File: src/rtl/dec_bit_packer.sv
// Serial-to-word packer: collects decoded bits LSB-first into MEM_WIDTH-bit words
// and writes them to consecutive memory addresses from a programmable base.
module dec_bit_packer #(
  parameter int MEM_WIDTH = 32,
  parameter int MEM_DEPTH = 64,
  parameter int MEM_ADDRW = $clog2(MEM_DEPTH),
  parameter int LEN_W     = $clog2(MEM_WIDTH*MEM_DEPTH)+1
) (
  input  logic                 i_clk,
  input  logic                 i_rst_n,
  input  logic                 i_start,
  input  logic [MEM_ADDRW-1:0] i_base_addr,
  input  logic [LEN_W-1:0]     i_nbits,
  input  logic                 i_bit_valid,
  input  logic                 i_bit,
  output logic                 o_bit_ready,
  output logic                 o_mem_wen,
  output logic [MEM_ADDRW-1:0] o_mem_addr,
  output logic [MEM_WIDTH-1:0] o_mem_wdata,
  output logic                 o_busy,
  output logic                 o_done,
  output logic [MEM_ADDRW:0]   o_nwords
);

  localparam int PW = $clog2(MEM_WIDTH);
  localparam logic [LEN_W-1:0] MAX_BITS = LEN_W'(MEM_WIDTH*MEM_DEPTH);

  typedef enum logic [1:0] {
    S_IDLE    = 2'd0,
    S_COLLECT = 2'd1,
    S_LAST    = 2'd2,
    S_DONE    = 2'd3
  } state_t;

  state_t                r_state;
  state_t                w_next;
  logic [LEN_W-1:0]      r_nbits;
  logic [LEN_W-1:0]      r_cnt;
  logic [MEM_WIDTH-1:0]  r_pack;
  logic [MEM_ADDRW-1:0]  r_addr;
  logic                  r_ready;
  logic                  r_wen;
  logic [MEM_ADDRW-1:0]  r_mem_addr;
  logic [MEM_WIDTH-1:0]  r_wdata;
  logic                  r_busy;
  logic                  r_done;
  logic [MEM_ADDRW:0]    r_nwords;

  logic                  w_accept;
  logic [PW-1:0]         w_pos;
  logic [MEM_WIDTH-1:0]  w_word;
  logic                  w_last_bit;
  logic                  w_full;
  logic [LEN_W-1:0]      w_nbits_clamped;
  logic [MEM_ADDRW:0]    w_ceil;

  // Datapath decode for the bit currently offered
  always_comb begin
    w_accept        = r_ready & i_bit_valid;
    w_pos           = r_cnt[PW-1:0];
    w_word          = r_pack | (MEM_WIDTH'(i_bit) << w_pos);
    w_last_bit      = ((r_cnt + LEN_W'(1)) == r_nbits);
    w_full          = (w_pos == {PW{1'b1}});
    w_nbits_clamped = (i_nbits > MAX_BITS) ? MAX_BITS : i_nbits;
    w_ceil          = (MEM_ADDRW+1)'((r_nbits + LEN_W'(MEM_WIDTH-1)) >> PW);
  end

  // Next-state logic
  always_comb begin
    w_next = r_state;
    case (r_state)
      S_IDLE: begin
        if (i_start) begin
          if (i_nbits == LEN_W'(0)) begin
            w_next = S_DONE;
          end else begin
            w_next = S_COLLECT;
          end
        end else begin
          w_next = S_IDLE;
        end
      end
      S_COLLECT: begin
        if (w_accept && w_last_bit) begin
          w_next = S_LAST;
        end else begin
          w_next = S_COLLECT;
        end
      end
      S_LAST:  w_next = S_DONE;
      S_DONE:  w_next = S_IDLE;
      default: w_next = S_IDLE;
    endcase
  end

  // State register
  always_ff @(posedge i_clk or negedge i_rst_n) begin
    if (!i_rst_n) begin
      r_state <= S_IDLE;
    end else begin
      r_state <= w_next;
    end
  end

  // Packing, addressing and registered outputs
  always_ff @(posedge i_clk or negedge i_rst_n) begin
    if (!i_rst_n) begin
      r_nbits    <= '0;
      r_cnt      <= '0;
      r_pack     <= '0;
      r_addr     <= '0;
      r_ready    <= 1'b0;
      r_wen      <= 1'b0;
      r_mem_addr <= '0;
      r_wdata    <= '0;
      r_busy     <= 1'b0;
      r_done     <= 1'b0;
      r_nwords   <= '0;
    end else begin
      r_wen   <= 1'b0;
      r_ready <= (w_next == S_COLLECT);
      r_busy  <= (w_next == S_COLLECT) || (w_next == S_LAST);
      r_done  <= (w_next == S_DONE);
      case (r_state)
        S_IDLE: begin
          if (i_start) begin
            r_addr  <= i_base_addr;
            r_nbits <= w_nbits_clamped;
            r_cnt   <= '0;
            r_pack  <= '0;
            if (i_nbits == LEN_W'(0)) begin
              r_nwords <= '0;
            end
          end
        end
        S_COLLECT: begin
          if (w_accept) begin
            r_cnt <= r_cnt + LEN_W'(1);
            // Hand the word off and clear the packer so the next bit starts clean
            if (w_full || w_last_bit) begin
              r_wen      <= 1'b1;
              r_mem_addr <= r_addr;
              r_wdata    <= w_word;
              r_addr     <= r_addr + MEM_ADDRW'(1);
              r_pack     <= '0;
            end else begin
              r_pack <= w_word;
            end
          end
        end
        S_LAST: begin
          r_nwords <= w_ceil;
        end
        S_DONE: begin
          r_pack <= '0;
        end
        default: begin
          r_pack <= '0;
        end
      endcase
    end
  end

  assign o_bit_ready = r_ready;
  assign o_mem_wen   = r_wen;
  assign o_mem_addr  = r_mem_addr;
  assign o_mem_wdata = r_wdata;
  assign o_busy      = r_busy;
  assign o_done      = r_done;
  assign o_nwords    = r_nwords;

endmodule

File: config.mk
export PLATFORM = ihp-sg13g2
export DESIGN_NAME = dec_bit_packer
export DESIGN_NICKNAME = d
export VERILOG_FILES = /design/src/rtl/dec_bit_packer.sv
export SDC_FILE = /design/constraint.sdc
export NUM_CORES = 1
export LEC_CHECK = 0
export ABC_AREA = 1
export BUFFER_PORTS_ARGS = -buffer_cell sg13g2_buf_2
export CAP_MARGIN = 20
export CORE_MARGIN = 20
export CORE_UTILIZATION = 62
export DETAILED_ROUTE_END_ITERATION = 10
export HOLD_SLACK_MARGIN = 0.02
export PLACE_DENSITY = 0.95
export SYNTH_ARGS = -nofsm -noshare
export SYNTH_HDL_FRONTEND = slang
export SYNTH_SLANG_ARGS = --single-unit
File: constraint.sdc
create_clock -name i_clk -period 5.45 [get_ports i_clk]
set_input_delay 0.2725 -clock i_clk [delete_from_list [all_inputs] [get_ports i_clk]]
set_output_delay 0.2725 -clock i_clk [all_outputs]
set_load 0.01 [all_outputs]
; ---- After elaboration in Yosys (flattened, before gate mapping)
; Index checks and enable logic that the tools add are counted.
[totals]
reg_bits = 113
latchBits = 0
ram_bits = 0
rom_bits = 0
inputBits = 23
out_inout_bits = 49
n_memories = 0
[op_classes]
add_sub_neg = 3
n_mul = 0
div_mod_pow = 0
order_cmp = 1
eq_ne = 12
shifts = 1
mux = 22
n_bitwise = 2
reduce_logical = 14
[ops]
columns = cell, count
row1 = $mux W32, 3
row2 = $pmux W32 S3, 1
row3 = $mux W12, 3
row4 = $or A32 B32 Y32, 1
row5 = $shl A1 B5 Y32, 1
row6 = $pmux W12 S2, 1
row7 = $mux W6, 3
row8 = $mux W7, 2
row9 = $pmux W7 S2, 1
row10 = $add A12 B1 Y12 const B, 1
row11 = $add A12 B5 Y12 const B, 1
row12 = $eq A12 B12 Y1, 1
row13 = $gt A12 B12 Y1 const B, 1
row14 = $logic_not A12 Y1, 1
row15 = $pmux W6 S2, 1
row16 = $reduce_and A3 Y1, 4
row17 = $eq A2 B2 Y1 const B, 4
row18 = $ne A2 B2 Y1 const B, 4
row19 = $pmux W2 S4, 1
row20 = $add A6 B1 Y6 const B, 1
row21 = $mux W2, 3
row22 = $eq A5 B5 Y1 const B, 1
row23 = $eq A2 B1 Y1 const B, 2
row24 = $reduce_and A4 Y1, 1
row25 = other kinds (8), 12

; ---- Logic depth before layout (Yosys ltp)
; Gate-level depths: netlist of run 1.
[logic_depth]
word_depth = 7
depth_mapped = 19
depth_no_buf = 16

; ---- Worst setup path after synthesis of run 1
; Ideal clock, no wire load.
[synth_path]
path_type = register to register
startpoint = register r_cnt[0]
endpoint = register r_wdata[23] (netlist: o_mem_wdata[23])
setup_time_ns = 0.128
arrival_time_ns = 1.693
t_required_ns = 5.322
setup_slack_ns = 3.629
path_stages_with_launch = 16
path_buffers = 4
synth_period_minus_slack_ns = 1.821
path_cell_list = dfrbpq_1 -> buf_16 -> nand2_2 -> nor2_2 -> nand4_1 -> nor2_2 -> nand3_1 -> xor2_1 -> xnor2_1 -> nand3_1 -> nand2_1 -> nand2_2 -> buf_8 -> buf_16 -> buf_16 -> o21ai_1
[synth_via]
elab_chain_cells = 4
elab_cells_between_ends = 7
[synth_rtl]
columns = element, line
row1 = from (decl), 38  ; logic [LEN_W-1:0] r_cnt;
row2 = from (signal assigned), 138  ; r_cnt <= r_cnt + LEN_W'(1);
row3 = $add A12 B1 Y12, 62  ; w_last_bit = ((r_cnt + LEN_W'(1)) == r_nbits);
row4 = $eq A12 B12 Y1, 62
row5 = $logic_or A1 B1 Y1, 140  ; if (w_full || w_last_bit) begin
row6 = $reduce_and A3 Y1 (no line), --
row7 = to (signal assigned), 143  ; r_wdata <= w_word;
row8 = to (decl), 44  ; logic [MEM_WIDTH-1:0] r_wdata;
; Parallel ways exist; a longest one is shown, timed or not.
; A chain may end at the register's enable or synchronous reset.

; ---- Final worst setup path of run 1
[layout_path]
startpoint = register r_cnt[0]
endpoint = register r_wdata[10] (netlist: o_mem_wdata[10])
; Same word-level chain as after synthesis.

==> summary.md, run 1 <==
| Metric | Value |
|---|---|
| Status | complete, but fails checks |
| Violated checks | max-fanout violations |
| Vert. Die Dim | 168 µm |
| Ys Warns | 1 |
| TAP cells | 0 |
| Prevailing post-synth register cell | dfrbpq_1 |
| Critical path's most frequent cell | buf_1 |
| Global route total overflow | 0 |
| Max-fanout violation count | 1 |
| Final net count | 814 |
| CP top delay family | simple AND/OR/NAND/NOR gates |
| Largest net degree at the start of global routing | 17 |
| WL Metal3 | about 7700 µm |
| Antenna viol nets, final | 0 |
| Setup Skew | roughly 6.5 ps |
| Worst Setup Start Kind | flop |
| Global-route usage over all layers | 9.32% |
| Sequential cell area | ~5500 µm² |
| Syn_nets | around 660 |
| Multi-input combinational cell area | about 3700 µm² |
| Drt pass-1 iters | 5 |
| RSZ-0062 raised after global routing | false |
| Seq cells post-synth | ~110 |
| Leakage power | 0.342 µW |
| Crit path cell chain | nand2_2 -> nor2_2 -> nand4_1 -> nor2_2 -> nand3_1 -> xor2_1 -> xnor2_1 -> nand3_1 -> nand2_1 -> nand2_2 -> buf_1 -> buf_1 -> buf_1 -> buf_1 -> buf_1 -> nand2_1 -> o21ai_1 |
| Post-DP HPWL | 14,800 µm |
| Metal2 Wirelength | 10,800 µm |
| CP endpoint kind | flop |
| Chip Width | 168 µm |
| Gpl congestion | approximately 0.52 |
| Post-Syn Area | around 10,000 µm² |
| Buffers on Ports | 71 |
| Area grow syn2layout | 15.5% |
| Fmax | 358 MHz |
| Max-slew headroom | 79.0% |
| Fillers | 671 |
| First-pass GRT wire length | 30,800 µm |
| Crit path time final | 2790 ps |
| Slowest stage delay, CP | around 270 ps |
| Final period util | about 51% |
| Worst Path Required | 5740 ps |
| DR top layer | Metal4 |
| Slowest library cell on the worst path | dfrbpq_1 |
| Total CTS buffers | a little under 50 |
| Routed via count | 4,985 |
| Drt wl/cell | 24.3 µm |
| Clock sinks | between 100 and 150 |
| Share of cells above drive strength 1 | 16.4% |
| FP Rows | 33 |
| Diode count | 0 |
| Clk root buf | buf_4 |
| CORE AREA | between 15,000 and 20,000 µm² |
| DIE AREA | 28,100 µm² |
| Power Dens Cells | 223 nW/µm² |
| Post-Route Utilization | between 70% and 80% |
| Mapped Cells | 639 |
| Final Hold Fails | 0 |
| Post-synthesis sequential area ratio | 54.8% |
| Pins Over Slew Limit | 0 |
| # DRC | 0 |
| Length of routed Metal4 wiring | about 1000 µm |
| Worst skew pair latency | ~420 ps |
| WL final | 19,600 µm |
| Starting Density | between 60% and 70% |
| CTS tree | done |
| Worst-path clk slew | 40 ps |
| CTS Buffer Depth | 3 |
| Initial antenna violation count | 0 |
| Type of the worst min-delay path | in -> reg |
| DRT iter0 DRCs | 340 |
| Number of global-route vias before repair | roughly 4,700 |
| Worst-path fanout max | 8 |
| Unique masters post-synth | 22 |
| Worst slew pin tran | between 500 and 600 ps |
| TNS Setup | 0 ps |
| Worst Path Arrival | 3080 ps |
| Crit Path Category | reg -> reg |
| DR vias/cell | a little over 6 |
| Synthesized area per cell | 15.8 µm² |
| Count of final setup violators | 0 |
| # resized after CTS | 0 |
| VDD IR max | about 2.6 mV |
| Max Cap Violations | 0 |
| I/O pin total | 72 |
| Buf/Inv on CP | 5 |
| H-Tree Depth | 5 |
power breakdown:
part	total [µW]	internal, µW	switching, µW
Clock	701	443	258
Sequential	1430	1360	77.3
Combinational	470	176	294
synthesized netlist by cell type (5+ instances only):
cell type  instances  share of area (%)
nor2_1            32                2.3
a21oi_1           38                3.4
nand2_2            8               0.86
xnor2_1            9                1.3
nor3_1            10               0.90
dfrbpq_1         113                 55
nand2_1          142                 10
nand2b_1          39                3.5
buf_1             14                1.0
buf_8              5                1.2
o21ai_1          111                 10
inv_1             66                3.6
nand3_1           26                2.3
buf_16             5                2.2
what timing repair did:
| action | in CTS | in global routing |
|---|---|---|
| hold buffers | 8 | 0 |
| setup buffers | 0 | 0 |
| endpoints found under the hold margin | 8 | 0 |
worst reg2reg max path, stage delays in order (launching register included):
cell and delay (ps):
dfrbpq_1 270, nand2_2 140, nor2_2 150, nand4_1 250, nor2_2 130, nand3_1 160
xor2_1 150, xnor2_1 130, nand3_1 90, nand2_1 70, nand2_2 80, buf_1 210
buf_1 210, buf_1 190, buf_1 160, buf_1 150, nand2_1 70, o21ai_1 50
path summary, 6_finish.rpt:
kind / from / end / slack (ps) / depth (start not counted)
max: r_cnt[0] / o_mem_wdata[10] / 2660 / 17
min: i_nbits[10] / r_nbits[10] / 50 / 3
max reg2reg: r_cnt[0] / o_mem_wdata[10] / 2660 / 17
min reg2reg: o_mem_wdata[20] / o_mem_wdata[20] / 290 / 2
max in group asynchronous: i_rst_n / o_mem_wdata[11] / 4350 / 5
min in group asynchronous: i_rst_n / r_cnt[11] / 90 / 1
state kept, by name, indices dropped and copies added, names as in the netlist, 2 cells and up:
signal,count
r_nbits,12
o_nwords,7
o_mem_wdata,32
r_pack,32
r_addr,6
r_state,2
o_mem_addr,6
r_cnt,12
cell families after synthesis:
kind of cell	Yosys count	share of synthesized area, %
xor+xnor	12	1.72
simple gates	267	21.2
flops	113	54.8
compound gates	151	13.6
buf+inv	96	8.72
cell type report:
cell class / count / share of cell area (%)
clock inverters: 15 / 0.699
clock buffers: 49 / 7.33
flip-flops and latches: 113 / 47.4
inverters: 66 / 3.08
multi-input cells: 430 / 31.6
repair buffers: 131 / 9.87
cells in the final DEF (no fill, tap or decap), drive strengths merged:
cell type      n
dfrbpq       113
nand2b        39
and3           1
a21o           2
a21oi         38
o21ai        111
inv           81
xnor2          9
buf          172
nor4           2
nor3          10
nor2          36
nand3         26
xor2           3
nand4          3
nand2        150
dlygate4sd3    8
layer usage:
layer,up-vias,GRT usage (%)
Metal5,-,0
Metal2,2302,26.2
Metal3,202,12.7
Metal4,0,0.0485
Metal1,2481,-
metrics by stage:
step                setup WS (ps)  hold WS [ps]  cells  power, µW  area, µm²
finish                       2660          45.8    804       2600      11700
global route                 2440          21.0    804       2710      11700
CTS                          2720          32.1    804       2600      11700
detailed placement           2740           281    732       1900      10600
global placement             2920           277    732       1870      10600
floorplan                    3630           266    639       1770      10100
(Power assumes the default switching activity.)
==> inputs of run 2 (changes only) <==
- ABC_AREA: 1 -> 0
- CORE_UTILIZATION: 62 -> 58
- PLACE_DENSITY: 0.95 -> 0.93
- clock period: 5.45 -> 2.6 ns (I/O delays scaled with it)
==> run 2 against run 1 <==
Critical path type unchanged. Non-clock buffer count rose by 23. Hold slack got worse by 6.7 ps. Sequential power is 140% higher. Combinational power grew to 3.2 times the previous value. Critical endpoint is now o_mem_wdata[11]. Clock skew rose by 5.7 ps. The run still ends with max-fanout violations unresolved. Wire length increased by 7.6%. Total power rose by 140%.
==> summary.md, run 2 <==
| Metric | Value |
|---|---|
| Status | complete, but fails checks |
| Violated checks | max-fanout violations |
| Global-route usage over all layers | 9.79% |
| Final Instance Area | 12,000 µm² |
| FF-to-FF Start | r_cnt[3] |
| Most frequent cells in the layout | dfrbpq_1, a21oi_1, buf_2 |
| Power Dens Cells | 530 nW/µm² |
| CTS Buffer Depth | 3 |
| Syn_nets | 611 |
| Final period util | 89.0% |
| TAP cells | 0 |
| Worst-path fanout max | 7 |
| Most frequent cell after synthesis | dfrbpq_1 |
| CTS hold repair buffers | 25 |
| Yosys top cell area share | 54.3% |
| Worst Setup Start Kind | flop |
| Share of cells above drive strength 1 | 21.4% |
| VDD IR max | 5.87 mV |
| Final Hold Fails | 0 |
| # resized after CTS | 0 |
| RR Endpoint | o_mem_wdata[11] |
| Post-Route Utilization | 70.6% |
| Most common cell after layout, fill and taps aside | dfrbpq_1 |
| Area leader, netlist | dfrbpq_1 |
| Gpl congestion | 0.509 |
| First-pass GRT wire length | 33,100 µm |
| Total CTS buffers | 49 |
| CTS tree | done |
| Unique masters post-synth | 35 |
| Setup Skew | between 10 and 15 ps |
| Global route total overflow | 0 |
| Worst setup path end | o_mem_wdata[11] |
| I/O pin total | 72 |
| Top post-synthesis cells by count | dfrbpq_1, a21oi_1, nor2_1 |
| Antenna viol nets, final | 0 |
| CP Launch Point | r_cnt[3] |
| Largest net degree at the start of global routing | 17 |
| Placed Area | 10,600 µm² |
| FF-to-FF setup slack | 290 ps |
| TNS Setup | 0 ps |
| Post-Syn Area | 10,200 µm² |
| Worst-path clk slew | 40 ps |
| Ys Warns | 1 |
| Clk root buf | buf_4 |
| Drt wl/cell | 27.9 µm |
| Worst skew pair latency | between 400 and 500 ps |
| Post-DP HPWL | 14,400 µm |
| Max-fanout violation count | 1 |
| Type of the worst min-delay path | in -> reg |
| Prevailing post-synth register cell | dfrbpq_1 |
| WL final | approximately 21,000 µm |
| CP endpoint kind | flop |
| DIE AREA | 29,800 µm² |
| Seq cells post-synth | 113 |
| Max-slew headroom | 79.4% |
| Crit Path Category | reg -> reg |
| Worst Path Required | 2900 ps |
| H-Tree Depth | 5 |
| DR vias/cell | 6.66 |
| Fmax | 432 MHz |
| Vert. Die Dim | 173 µm |
| Routed via count | 5,019 |
| Fillers | between 700 and 800 |
| RSZ-0062 raised after global routing | false |
| Final net count | 764 |
| Register-to-Register Path Depth | 11 |
| Clock sinks | 113 |
| FP Rows | 34 |
| Drt pass-1 iters | 4 |
| Pins Over Slew Limit | 0 |
| Leakage power | about 0.41 µW |
| Crit path time final | 2310 ps |
| Post-CTS Setup Inserts | 0 |
| Max Cap Violations | 0 |
| CORE AREA | 17,000 µm² |
| Buffers on Ports | 71 |
| Diode count | 0 |
| Area grow syn2layout | 17.4% |
| Number of global-route vias before repair | 4,895 |
| Worst Path Arrival | 2610 ps |
| Chip Width | 173 µm |
| Synthesized area per cell | 17.3 µm² |
| Worst slew pin tran | 516 ps |
| Post-synthesis sequential area ratio | 54.3% |
| Mapped Cells | slightly below 600 |
| Starting Density | 60.1% |
| Initial antenna violation count | 0 |
| Count of final setup violators | 0 |
| Top area cells in the synthesized netlist | dfrbpq_1, a21oi_1, o21ai_1 |
| DRT iter0 DRCs | between 300 and 400 |
| # DRC | 0 |
[run 2: cell types whose count changed after synthesis, moves of 12 or more]
| cell | change |
|---|---|
| buf_1 | +13 |
| nand2_1 | -109 |
| o21ai_1 | -65 |
| nor2_2 | +27 |
| a21oi_1 | +68 |
| nand3_1 | -12 |
| and2_1 | +12 |
| inv_1 | -51 |
| nor2_1 | +22 |
| nand2b_1 | -28 |
[run 2: cells by family after synthesis]
kind of cell	synth area share [%]
AND/OR/NAND/NOR	19.3
flip-flops	54.3
XOR/XNOR	2.85
multiplexers	1.60
buffers and inverters	7.19
AO/OA/AOI/OAI	14.7
[run 2: stage by stage]
stage / setup WS [ps] / hold slack [ps] / total power, µW / std cells
after global routing: 127 / 39.9 / 6630 / 754
after floorplan: 983 / 227 / 4380 / 588
final: 286 / 39.1 / 6350 / 754
after global placement: 497 / 274 / 4730 / 665
after detailed placement: 388 / 277 / 4830 / 665
after CTS: 376 / 31.1 / 6340 / 754
[run 2: cell type report]
type	count	area (µm²)	share of cell area [%]
clock buffer	49	856	7.15
sequential	113	5540	46.2
timing repair buffer	154	1490	12.5
multi-input combinational	408	3920	32.8
inverter	15	81.6	0.682
clock inverter	15	81.6	0.682
[run 2: how the worst min path moves through the flow]
stage                            from              end  cells past startpoint
after floorplan               i_rst_n      o_bit_ready                      0
final                     i_bit_valid       r_state[0]                      4
after global routing            i_bit  o_mem_wdata[31]                      4
after detailed placement  o_nwords[5]      o_nwords[5]                      2
after CTS                 i_bit_valid       r_state[0]                      4
after global placement    o_nwords[1]      o_nwords[1]                      2
[run 2: worst max-delay path, cell delays in order, from the launching register on]
cell      delay [ps]
dfrbpq_1         240
buf_1            160
nand4_1          320
nor2_2           210
o21ai_1           80
o21ai_1           50
nand4_1          160
a21oi_1          420
buf_1            220
buf_1            180
nor2_1            70
a21oi_1           80
[run 2: routing by layer]
metal | up-vias | routed length (µm) | GRT usage, %
Metal5 | - | 90 | 0.0971
Metal2 | 2317 | 10900 | 26.4
Metal4 | 5 | 1630 | 0.496
Metal3 | 290 | 8470 | 13.7
Metal1 | 2407 | - | -
[run 2: power by group]
group          switching (µW)  total [µW]  internal, µW
registers                 258        3370          3110
logic                     903        1510           607
clock network             545        1470           929
total                    1710        6350          4640
